===== config.mk =====
export PLATFORM = asap7
export DESIGN_NAME = pipeline_hazard_ctrl
export DESIGN_NICKNAME = d
export VERILOG_FILES = /design/src/rtl/pipeline_hazard_ctrl.sv
export SDC_FILE = /design/constraint.sdc
export NUM_CORES = 1
export LEC_CHECK = 0
export BUFFER_PORTS_ARGS = -buffer_cell BUFx2_ASAP7_75t_R
export CORE_ASPECT_RATIO = 1.1
export CORE_MARGIN = 1
export CORE_UTILIZATION = 55
export CORNER = WC
export CTS_BUF_LIST = BUFx4_ASAP7_75t_R
export DETAILED_ROUTE_END_ITERATION = 6
export PLACE_DENSITY = 0.93
export SYNTH_ARGS = -nofsm -noshare
export SYNTH_HDL_FRONTEND = slang
export SYNTH_SLANG_ARGS = --single-unit

===== constraint.sdc =====
# times in ps, capacitances in fF
create_clock -name clk -period 895 [get_ports clk]
set_clock_uncertainty 20 [all_clocks]
set_input_delay 134.25 -clock clk [delete_from_list [all_inputs] [get_ports clk]]
set_output_delay 134.25 -clock clk [all_outputs]
set_load 0.5 [all_outputs]

===== src/rtl/pipeline_hazard_ctrl.sv =====
// Pipeline hazard controller: stall/flush sequencing, EX operand forwarding select, event counters.
// Define HAZARD_FORWARDING_EN to enable forwarding (load-use stalls only).
module pipeline_hazard_ctrl (
   input  logic        clk,
   input  logic        rst_n,
   input  logic [4:0]  id_rs,
   input  logic [4:0]  id_rt,
   input  logic        id_uses_rt,
   input  logic        ex_reg_write,
   input  logic        ex_mem_read,
   input  logic [4:0]  ex_rd,
   input  logic        mem_reg_write,
   input  logic [4:0]  mem_rd,
   input  logic        wb_reg_write,
   input  logic [4:0]  wb_rd,
   input  logic        mem_redirect,
   output logic        pc_write,
   output logic        if_id_write,
   output logic        if_id_flush,
   output logic        id_ex_bubble,
   output logic        ex_mem_flush,
   output logic [1:0]  fwd_a,
   output logic [1:0]  fwd_b,
   output logic [15:0] stall_cycles,
   output logic [15:0] flush_events
);

   localparam int unsigned REG_W = 5;
   localparam int unsigned FWD_W = 2;
   localparam int unsigned CNT_W = 16;

   localparam logic [FWD_W-1:0] FWD_RF    = 2'b00;
   localparam logic [FWD_W-1:0] FWD_EXMEM = 2'b01;
   localparam logic [FWD_W-1:0] FWD_MEMWB = 2'b10;
   localparam logic [CNT_W-1:0] CNT_MAX   = '1;

   typedef enum logic [1:0] {
      ST_RUN   = 2'd0,
      ST_STALL = 2'd1,
      ST_FLUSH = 2'd2
   } state_t;

   state_t             state_q, state_d;
   logic [REG_W-1:0]   ex_rs_q, ex_rt_q;
   logic [REG_W-1:0]   ex_rs_d, ex_rt_d;
   logic               pc_write_d, if_id_write_d, if_id_flush_d;
   logic               id_ex_bubble_d, ex_mem_flush_d;
   logic [FWD_W-1:0]   fwd_a_d, fwd_b_d;
   logic               stall_inc, flush_inc;
   logic               hazard_c;

   // Register 0 is hardwired to zero and can never create a dependence.
   function automatic logic src_match(input logic [REG_W-1:0] src,
                                      input logic             wr,
                                      input logic [REG_W-1:0] dst);
      return (src != '0) && wr && (src == dst);
   endfunction

`ifdef HAZARD_FORWARDING_EN
   function automatic logic [FWD_W-1:0] fwd_sel(input logic [REG_W-1:0] src);
      if (src_match(src, mem_reg_write, mem_rd))
         return FWD_EXMEM;
      else if (src_match(src, wb_reg_write, wb_rd))
         return FWD_MEMWB;
      else
         return FWD_RF;
   endfunction

   // Only a load in EX cannot be forwarded in time.
   always_comb begin
      hazard_c = src_match(id_rs, ex_reg_write && ex_mem_read, ex_rd) ||
                 (id_uses_rt && src_match(id_rt, ex_reg_write && ex_mem_read, ex_rd));
      fwd_a_d  = fwd_sel(ex_rs_q);
      fwd_b_d  = fwd_sel(ex_rt_q);
   end
`else
   function automatic logic dep_any(input logic [REG_W-1:0] src);
      return src_match(src, ex_reg_write,  ex_rd)  ||
             src_match(src, mem_reg_write, mem_rd) ||
             src_match(src, wb_reg_write,  wb_rd);
   endfunction

   // Without forwarding the consumer waits until the producer has retired.
   always_comb begin
      hazard_c = dep_any(id_rs) || (id_uses_rt && dep_any(id_rt));
      fwd_a_d  = FWD_RF;
      fwd_b_d  = FWD_RF;
   end

   logic unused_ok;
   assign unused_ok = ^{ex_mem_read, ex_rs_q, ex_rt_q};
`endif

   // Next-state and next-output decode; redirect outranks any hazard.
   always_comb begin
      state_d        = state_q;
      pc_write_d     = 1'b1;
      if_id_write_d  = 1'b1;
      if_id_flush_d  = 1'b0;
      id_ex_bubble_d = 1'b0;
      ex_mem_flush_d = 1'b0;
      stall_inc      = 1'b0;
      flush_inc      = 1'b0;
      ex_rs_d        = id_rs;
      ex_rt_d        = id_rt;

      case (state_q)
         ST_FLUSH: begin
            state_d = ST_RUN;
         end
         default: begin
            if (mem_redirect) begin
               state_d        = ST_FLUSH;
               if_id_flush_d  = 1'b1;
               id_ex_bubble_d = 1'b1;
               ex_mem_flush_d = 1'b1;
               flush_inc      = 1'b1;
            end else if (hazard_c) begin
               state_d        = ST_STALL;
               pc_write_d     = 1'b0;
               if_id_write_d  = 1'b0;
               id_ex_bubble_d = 1'b1;
               stall_inc      = 1'b1;
            end else begin
               state_d = ST_RUN;
            end
         end
      endcase

      if (id_ex_bubble_d) begin
         ex_rs_d = '0;
         ex_rt_d = '0;
      end
   end

   // State, registered controls, shadows and saturating counters.
   always_ff @(posedge clk or negedge rst_n) begin
      if (!rst_n) begin
         state_q      <= ST_RUN;
         pc_write     <= 1'b0;
         if_id_write  <= 1'b0;
         if_id_flush  <= 1'b1;
         id_ex_bubble <= 1'b1;
         ex_mem_flush <= 1'b1;
         fwd_a        <= FWD_RF;
         fwd_b        <= FWD_RF;
         ex_rs_q      <= '0;
         ex_rt_q      <= '0;
         stall_cycles <= '0;
         flush_events <= '0;
      end else begin
         state_q      <= state_d;
         pc_write     <= pc_write_d;
         if_id_write  <= if_id_write_d;
         if_id_flush  <= if_id_flush_d;
         id_ex_bubble <= id_ex_bubble_d;
         ex_mem_flush <= ex_mem_flush_d;
         fwd_a        <= fwd_a_d;
         fwd_b        <= fwd_b_d;
         ex_rs_q      <= ex_rs_d;
         ex_rt_q      <= ex_rt_d;
         if (stall_inc && (stall_cycles != CNT_MAX))
            stall_cycles <= stall_cycles + CNT_W'(1);
         if (flush_inc && (flush_events != CNT_MAX))
            flush_events <= flush_events + CNT_W'(1);
      end
   end

endmodule


### After elaboration in Yosys (flattened, before gate mapping)

Cells that the tools add are included.

* add/sub/neg operators: 2
* equal/unequal tests: 9
* muxes and demuxes: 13
* reduce and logical (&&, ||, !) cells: 22

Operator list (number)
* adder 16 x 1 -> 16 bit (second input constant): 2
* inequality test 16 bit (second input constant): 2
* == test 5 bit: 6
* logical AND 1 bit: 15
* 2-to-1 mux 1 bit: 11
* nonzero test 5 bit: 2
* logical OR 1 bit: 5
* 2-to-1 mux 2 bit: 2
* == test 2 bit (second input constant): 1

* flip-flop bits (word level): 37
* input bits: 33
* output and inout port bits: 41
* word-level logic and storage cells: 52

### Longest topological paths before layout

Gate-level depths: netlist of the first run.

* depth in word-level cells: 11
* depth in mapped cells: 8

### Worst setup path before layout of the first run

Ideal clock, no wire load.

* kind: register -> register
* start point: register stall_cycles[5]
* end point: register stall_cycles[5]
* data arrival time: 467.0 ps
* required time: 835.6 ps
* path slack: 368.6 ps
* cell stages (with the launch flop): 9
* clock period less this slack: 526.4 ps
* cells stage by stage: DFFASRHQNx1 -> OR4x1 -> OR3x1 -> OR5x1 -> INVx2 -> AOI221x1 -> BUFx6f -> AND3x2 -> XNOR2x1

* longest elaborated chain between the ends: 2
* elaborated cells on any way between the ends: 3
* those cells by class: 1 x add/sub; 1 x eq/ne; 1 x reduce/logical

RTL lines
* start: declaration: RTL line 24 `output logic [15:0] stall_cycles,`
* start signal: assignment: RTL line 163 `stall_cycles <= stall_cycles + CNT_W'(1);`
* branches (longest 2 deep; another with adder 16 x 1 -> 16 bit)

Parallel ways; which one is timed is not known.
A chain may end at the register's enable or synchronous reset.

### Final worst setup path of the first run

* start point: register stall_cycles[0]
* end point: register stall_cycles[10]

The elaborated chain is that of the path after synthesis.

==> flow_metrics.env, run 1 <==
export IMPL_rr_startpoint="stall_cycles[0]"
export IMPL_vias=2288
export IMPL_irDropWorstVdd_mv=0.814
export IMPL_core_area_um2=57.5
export IMPL_nets=359
export IMPL_cts_setup_buffers=0
export IMPL_critPathKind="reg2reg"
export IMPL_required_ps=926
export IMPL_synthSimpleGateAreaFrac_pct=16.4
export IMPL_critPathLaunchType="flip-flop"
export IMPL_cts_path_max_buffers=2
export IMPL_totalNegativeSetupSlack_ps=0
export IMPL_ys_warn_count=1
export IMPL_layout_common_cells="BUFx2 (68), XNOR2x2 (44), INVx1 (43), DFFASRHQNx1 (37), TIEHIx1 (37)"
export IMPL_path_max_fanout=14
export IMPL_p_total_w=0.000107
export IMPL_leakagePower_nw=409
export IMPL_n_antenna_cell=0
export IMPL_fin_crit_ps=631
export IMPL_hold_depth=1
export IMPL_utilization_pct=71.7
export IMPL_clock_latency_ps=79
export IMPL_ant_nets=0
export IMPL_htreeDepth=2
export IMPL_syn_avg_cell_area_um2=0.149
export IMPL_synth_comb_area_leader="XOR/XNOR gates"
export IMPL_path_clk_slew_ps=32
export IMPL_min_from="stall_cycles[8]"
export IMPL_first_iter_violations=22
export IMPL_synth_compound_area_share_pct=8.12
export IMPL_dieWidth_um=9.37
export IMPL_routedWlPerCell_um=1.59
export IMPL_overflow=0
export IMPL_worst_slew_pin_slew_ps=274
export IMPL_root_buffer="BUFx4"
export IMPL_max_slew_margin_pct=14.4
export IMPL_synthXorXnorAreaFrac_pct=24.7
export IMPL_end_kind="flip-flop"
export IMPL_min_path_type="reg2reg"
export IMPL_drtPass1Iterations=3
export IMPL_fp_dieH_um=10.1
export IMPL_synth_cell_types=27
export IMPL_grtUsageTotal_pct=8.28
export IMPL_grt_max_degree=38
export IMPL_rr_worst_depth=7
export IMPL_cts_buffers=5
export IMPL_port_buffers=68
export IMPL_area_delta_synth_final_pct=25.5
export IMPL_drt_total_wl_um=609
export IMPL_status="completed"
export IMPL_cts_resized=0
export IMPL_syn_inst=220
export IMPL_cap_violations=0
export IMPL_ioPinCount=74
export IMPL_ys_seq_elements=37
export IMPL_grt_pass1_wl_um=1010
export IMPL_fmaxAchievable_mhz=1580
export IMPL_fin_crit_sh_pct=70.6
export IMPL_seq_area_frac_synth_pct=42.7
export IMPL_rsz0062_at_grt="false"
export IMPL_setup_violations=0
export IMPL_critPathArrivalTime_ps=663
export IMPL_cts_tree="built"
export IMPL_drv_slew=0
export IMPL_p_per_area_nw_per_um2=2590
export IMPL_final_common_cell="BUFx2"
export IMPL_route_detailed_drc=0
export IMPL_die_area_um2=94.7
export IMPL_syn_area_um2=32.9
export IMPL_grt_pass1_vias=2283
export IMPL_ctsHoldBuffers=0
export IMPL_dp_hpwl_um=506
export IMPL_drive_gt1_share_pct=41.7
export IMPL_reg2reg_to="stall_cycles[10]"
export IMPL_whs_endpoint="stall_cycles[8]"
export IMPL_cts_num_sinks=37
export IMPL_hold_viol_final=0
export IMPL_core_rowCount=29
export IMPL_synth_fa_ha_area_share_pct=0
export IMPL_timing_reg2reg_setup_slack_ps=264
export IMPL_start_util_pct=57.1
export IMPL_via_per_inst=5.96
export IMPL_gp_congestion=0.548
==> where the power goes <==
group | total [W] | leakage, nW | switching [W] | internal (W)
Combinational | 0.0000377 | 308 | 0.0000162 | 0.0000212
Clock | 0.0000217 | 10.6 | 0.0000120 | 0.00000968
Sequential | 0.0000476 | 90.3 | 0.00000681 | 0.0000407
==> cells by family after synthesis <==
logic type / Yosys count
simple gates: 56
buf+inv: 52
xor+xnor: 50
flops: 37
compound gates: 23
other cells: 2
==> through the flow <==
step	setup WS (ps)	hold WS, ps	cells	cell area, um2
floorplan	369	66.7	259	34.6
global placement	255	69.8	377	40.6
detailed placement	248	72.9	377	40.6
CTS	268	74.2	384	41.2
global route	249	73.2	384	41.2
finish	264	74.7	384	41.2
==> layer usage <==
metal,vias up,GRT usage [%],wire length (um),share of wire [%]
M5,0,3.40,29,4.8
M3,173,17.2,304,50
M2,1217,16.1,197,32
M7,-,0,0,0
M6,0,0,0,0
M1,864,-,-,-
M4,34,3.85,77,13
==> flip-flops by register name, indices dropped and copies added (netlist names) <==
signal / count
stall_cycles: 16
ex_mem_flush: 1
state_q: 2
id_ex_bubble: 1
if_id_write: 1
flush_events: 16
==> worst max-delay path, cell delays in order, from the launching register on <==
cell and delay (ps):
DFFASRHQNx1 118, OR4x1 72, OR3x1 52, OR5x1 82, INVx2 19, AOI221x1 120, AND3x1 71, XNOR2x2 47
==> synth_stat cells, drive strengths merged <==
cell type / n / area, um2
XNOR2: 50 / 8.11
INV: 44 / 1.94
DFFASRHQN: 37 / 14.0
AND3: 9 / 0.816
AND4: 9 / 0.919
OR3: 9 / 0.787
BUF: 8 / 0.656
OR4: 8 / 0.816
AND2: 7 / 0.671
OAI21: 7 / 0.816
NOR2: 6 / 0.525
AOI21: 5 / 0.583
OR5: 5 / 0.583
AO21: 4 / 0.350
OA21: 3 / 0.306
OR2: 3 / 0.262
AO32: 1 / 0.117
AO33: 1 / 0.146
AOI221: 1 / 0.204
AOI22: 1 / 0.146
TIEHI: 1 / 0.0437
TIELO: 1 / 0.0437
==> worst max-delay path by stage <==
stage,startpoint,endpoint,slack [ps],depth (start not counted)
after global placement,id_rs[4],stall_cycles[10],255,8
after CTS,stall_cycles[5],stall_cycles[10],268,7
after detailed placement,id_rs[4],stall_cycles[10],248,8
after floorplan,stall_cycles[5],stall_cycles[5],369,8
final,stall_cycles[0],stall_cycles[10],264,7
after global routing,stall_cycles[5],stall_cycles[10],249,7
==> final cells by class <==
class                   instances  area, um2
fillers                       295       16.3
multi-input cells             129       16.2
flip-flops and latches         37       14.0
repair buffers                 68       4.96
inverters                      44       1.94
tie cells                      41       1.79
well taps                      58       1.69
clock buffers                   6      0.612
clock inverters                 1     0.0583
No activity file was read; power rests on OpenSTA's default activity.
==> inputs of run 2 (changes only) <==
clock period = 620 ps   (was 895 ps; I/O delays follow)
==> flow_metrics.env, run 2 (same netlist as run 1, synthesis figures left out) <==
export IMPL_status="completed"
export IMPL_max_slew_margin_pct=53.8
export IMPL_p_per_area_nw_per_um2=3660
export IMPL_fp_dieH_um=10.1
export IMPL_grt_pass1_vias=2255
export IMPL_rsz0062_at_grt="false"
export IMPL_end_kind="flip-flop"
export IMPL_grt_pass1_wl_um=971
export IMPL_dieWidth_um=9.37
export IMPL_dp_slack_ps=50.2
export IMPL_fmaxAchievable_mhz=1740
export IMPL_min_path_type="in2async"
export IMPL_drt_total_wl_um=592
export IMPL_crit_path_top_delay_cell="DFFASRHQNx1"
export IMPL_worstPathBufferInverterCount=2
export IMPL_grtUsageTotal_pct=8.10
export IMPL_cts_path_max_buffers=2
export IMPL_cap_violations=0
export IMPL_nets=361
export IMPL_crit_chain="OR4x1 -> OR3x1 -> OR5x1 -> INVx2 -> AOI221x1 -> BUFx2 -> AND3x1 -> XNOR2x2"
export IMPL_cts_setup_buffers=0
export IMPL_first_iter_violations=22
export IMPL_leakagePower_nw=411
export IMPL_start_util_pct=57.1
export IMPL_n_antenna_cell=0
export IMPL_top_regs="flush_events (16), stall_cycles (16), state_q (2)"
export IMPL_critPathLaunchType="flip-flop"
export IMPL_drtPass1Iterations=3
export IMPL_ioPinCount=74
export IMPL_port_buffers=68
export IMPL_setup_violations=0
export IMPL_fin_crit_ps=575
export IMPL_cts_num_sinks=37
export IMPL_layout_common_cells="BUFx2 (70), XNOR2x2 (44), INVx1 (43), DFFASRHQNx1 (37), TIEHIx1 (37)"
export IMPL_core_rowCount=29
export IMPL_area_delta_synth_final_pct=25.6
export IMPL_path_max_fanout=14
export IMPL_via_per_inst=5.77
export IMPL_path_clk_slew_ps=31
export IMPL_core_area_um2=57.5
export IMPL_fin_area_um2=41.3
export IMPL_totalNegativeSetupSlack_ps=0
export IMPL_cts_resized=0
export IMPL_ctsHoldBuffers=0
export IMPL_die_area_um2=94.7
export IMPL_drv_slew=0
export IMPL_cp_slowest_stage_delay_ps=117
export IMPL_cts_tree="built"
export IMPL_dp_hpwl_um=506
export IMPL_worst_slew_pin_slew_ps=148
export IMPL_root_buffer="BUFx4"
export IMPL_irDropWorstVdd_mv=0.905
export IMPL_ant_nets=0
export IMPL_crit_family="simple AND/OR/NAND/NOR gates"
export IMPL_drive_gt1_share_pct=41.9
export IMPL_fin_crit_sh_pct=92.7
export IMPL_required_ps=650
export IMPL_critPathArrivalTime_ps=605
export IMPL_vias=2221
export IMPL_cts_buffers=5
export IMPL_routedWlPerCell_um=1.54
export IMPL_final_common_cell="BUFx2"
export IMPL_hold_viol_final=0
export IMPL_grt_max_degree=23
export IMPL_gp_congestion=0.550
export IMPL_route_detailed_drc=0
export IMPL_htreeDepth=2
export IMPL_place_area_um2=40.7
export IMPL_clock_latency_ps=79
export IMPL_critPathKind="reg2reg"
export IMPL_overflow=0
export IMPL_timing_final_ws_setup_ps=45.0
[run 2: cell types whose count changed in the layout (fill, tap and decap cells not counted)]
cell   previous run  this run
BUFx4             6         5
BUFx2            68        70
[run 2: cell type report]
cell class	count	area, um2
Clock buffer	5	0.510
Clock inverter	1	0.0583
Fill cell	284	16.2
Inverter	44	1.94
Multi-Input combinational cell	129	16.2
Sequential cell	37	14.0
Tap cell	58	1.69
Tie cell	41	1.79
Timing Repair Buffer	70	5.10
[run 2: final timing paths]
path	start	slack (ps)	cells after the start	end
max in group asynchronous	rst_n	432	2	stall_cycles[11]
max reg2reg	stall_cycles[5]	45	8	stall_cycles[10]
min in group clk	mem_redirect	34	3	ex_mem_flush
max	stall_cycles[5]	45	8	stall_cycles[10]
min reg2reg	stall_cycles[3]	73	1	stall_cycles[3]
min	rst_n	10	1	flush_events[4]
[run 2: worst register-to-register path, delay by kind of cell (launching register included)]
| family | cells | stage delay, ps |
|---|---|---|
| flops | 1 | 117 |
| xor+xnor | 1 | 46 |
| buf+inv | 2 | 83 |
| simple gates | 4 | 256 |
| compound gates | 1 | 24 |
[run 2: per-stage QoR]
stage	power [W]	instances	hold WS (ps)	util [%]
6_report	0.000151	385	10.2	71.8
5_1_grt	0.000157	385	10.1	71.8
4_1_cts	0.000152	385	12.7	71.8
3_5_place_dp	0.000124	379	72.0	70.8
3_3_place_gp	0.000123	379	69.9	70.8
2_1_floorplan	0.000105	259	30.2	-
[run 2: power by group]
| group | internal, W | total, W | leakage, nW | switching (W) |
|---|---|---|---|---|
| logic | 0.0000307 | 0.0000541 | 311 | 0.0000231 |
| registers | 0.0000587 | 0.0000685 | 90.3 | 0.00000975 |
| clock network | 0.0000118 | 0.0000282 | 8.96 | 0.0000165 |
| total | 0.000101 | 0.000151 | 411 | 0.0000493 |
[run 2: per-layer routing]
metal  global-route usage (%)  wire (um)  up-vias
M3                       17.5        298      154
M2                       14.3        181     1170
M4                       4.46         83       32
M6                          0          0        0
M1                          -          -      865
M7                          0          0        -
M5                       3.36         29        0
==> inputs of run 3 (changes only) <==
clock period = 558 ps   (was 620 ps; I/O delays follow)
==> flow_metrics.env, run 3 (same netlist as run 1, synthesis figures left out) <==
export IMPL_status="completed"
export IMPL_irDropWorstVdd_mv=1.49
export IMPL_first_iter_violations=32
export IMPL_drive_gt1_share_pct=44.1
export IMPL_root_buffer="BUFx4"
export IMPL_fp_dieH_um=10.1
export IMPL_min_path_type="in2async"
export IMPL_cts_path_max_buffers=2
export IMPL_fmaxAchievable_mhz=1870
export IMPL_area_delta_synth_final_pct=28.8
export IMPL_routedWlPerCell_um=1.50
export IMPL_gp_congestion=0.554
export IMPL_fin_crit_sh_pct=95.8
export IMPL_final_common_cell="BUFx2"
export IMPL_critPathArrivalTime_ps=566
export IMPL_leakagePower_nw=434
export IMPL_rsz0062_at_grt="false"
export IMPL_vias=2299
export IMPL_seqCellArea_um2=14.0
export IMPL_cts_resized=0
export IMPL_rr_startpoint="stall_cycles[4]"
export IMPL_top_regs="flush_events (16), stall_cycles (16), state_q (2)"
export IMPL_cap_violations=0
export IMPL_worst_slew_pin_slew_ps=172
export IMPL_core_rowCount=29
export IMPL_rr_worst_depth=8
export IMPL_grt_pass1_wl_um=998
export IMPL_via_per_inst=5.78
export IMPL_n_antenna_cell=0
export IMPL_drt_total_wl_um=597
export IMPL_layout_common_cells="BUFx2 (80), XNOR2x2 (44), INVx1 (43), DFFASRHQNx1 (37), TIEHIx1 (37)"
export IMPL_drv_slew=0
export IMPL_totalNegativeSetupSlack_ps=0
export IMPL_max_slew_margin_pct=46.2
export IMPL_wl_m2_um=192
export IMPL_core_area_um2=57.5
export IMPL_clock_latency_ps=80
export IMPL_fin_cells=398
export IMPL_topRoutingLayerUsed="M5"
export IMPL_cts_tree="built"
export IMPL_overflow=0
export IMPL_grt_max_degree=26
export IMPL_ant_nets=0
export IMPL_cts_buffers=5
export IMPL_ioPinCount=74
export IMPL_path_clk_slew_ps=36
export IMPL_ctsHoldBuffers=0
export IMPL_start_util_pct=57.1
export IMPL_nets=372
export IMPL_dr_wl_m3_um=293
export IMPL_critPathLaunchType="flip-flop"
export IMPL_setup_violations=0
export IMPL_cts_num_sinks=37
export IMPL_drtPass1Iterations=3
export IMPL_dieWidth_um=9.37
export IMPL_port_buffers=68
export IMPL_grtUsageTotal_pct=8.29
export IMPL_dp_cells=390
export IMPL_required_ps=589
export IMPL_p_per_area_nw_per_um2=4180
export IMPL_hold_viol_final=0
export IMPL_path_max_fanout=14
export IMPL_nFillCells=274
export IMPL_timing_reg2reg_setup_slack_ps=24
export IMPL_dp_hpwl_um=511
export IMPL_fin_crit_ps=534
export IMPL_die_area_um2=94.7
export IMPL_multi_input_area_um2=16.2
export IMPL_route_detailed_drc=0
export IMPL_end_kind="flip-flop"
export IMPL_cts_setup_buffers=0
export IMPL_htreeDepth=2
export IMPL_reg2reg_to="stall_cycles[10]"
export IMPL_utilization_pct=73.6
export IMPL_grt_pass1_vias=2371
export IMPL_wl_m4_um=81
export IMPL_critPathKind="reg2reg"
-- run 3: metrics by stage --
stage	setup slack, ps	area [um2]	total power [W]	hold WS (ps)
global placement	38.6	41.6	0.000142	69.8
floorplan	31.6	34.6	0.000117	20.9
finish	23.7	42.3	0.000177	6.14
global route	10.8	42.3	0.000184	6.28
CTS	27.4	42.3	0.000178	7.81
detailed placement	35.1	41.6	0.000143	72.5
-- run 3: power by group --
part | internal (W) | switching (W) | total, W
clock | 0.0000143 | 0.0000209 | 0.0000352
sequential | 0.0000651 | 0.00000722 | 0.0000724
combinational | 0.0000382 | 0.0000304 | 0.0000690
-- run 3: worst max-delay path by stage --
stage,slack (ps),depth (start not counted),endpoint,startpoint
after floorplan,32,8,stall_cycles[5],stall_cycles[5]
after global placement,39,8,stall_cycles[10],stall_cycles[4]
after detailed placement,35,8,stall_cycles[10],stall_cycles[4]
after CTS,27,8,stall_cycles[10],stall_cycles[4]
after global routing,11,7,flush_events[13],flush_events[3]
final,24,8,stall_cycles[10],stall_cycles[4]
-- run 3: cell type report --
| class | count | area share (%) |
|---|---|---|
| sequential | 37 | 33.1 |
| tie | 41 | 4.24 |
| tap | 58 | 4.00 |
| timing repair buffer | 81 | 14.1 |
| multi-input combinational | 129 | 38.2 |
| clock inverter | 3 | 0.517 |
| clock buffer | 5 | 1.21 |
| inverter | 44 | 4.58 |
-- run 3: routing by layer --
layer | GRT usage [%] | vias to the layer above
M1 | - | 893
M2 | 15.3 | 1229
M3 | 17.3 | 146
M4 | 4.81 | 31
M5 | 3.27 | 0
M6 | 0 | 0
M7 | 0 | -
-- run 3: worst max-delay path: stages (launching register included) --
cell	delay (ps)
DFFASRHQNx1	105
OR4x1	65
OR3x1	51
OR5x1	83
INVx2	19
AOI221x1	29
BUFx6f	45
AND3x1	39
XNOR2x2	46
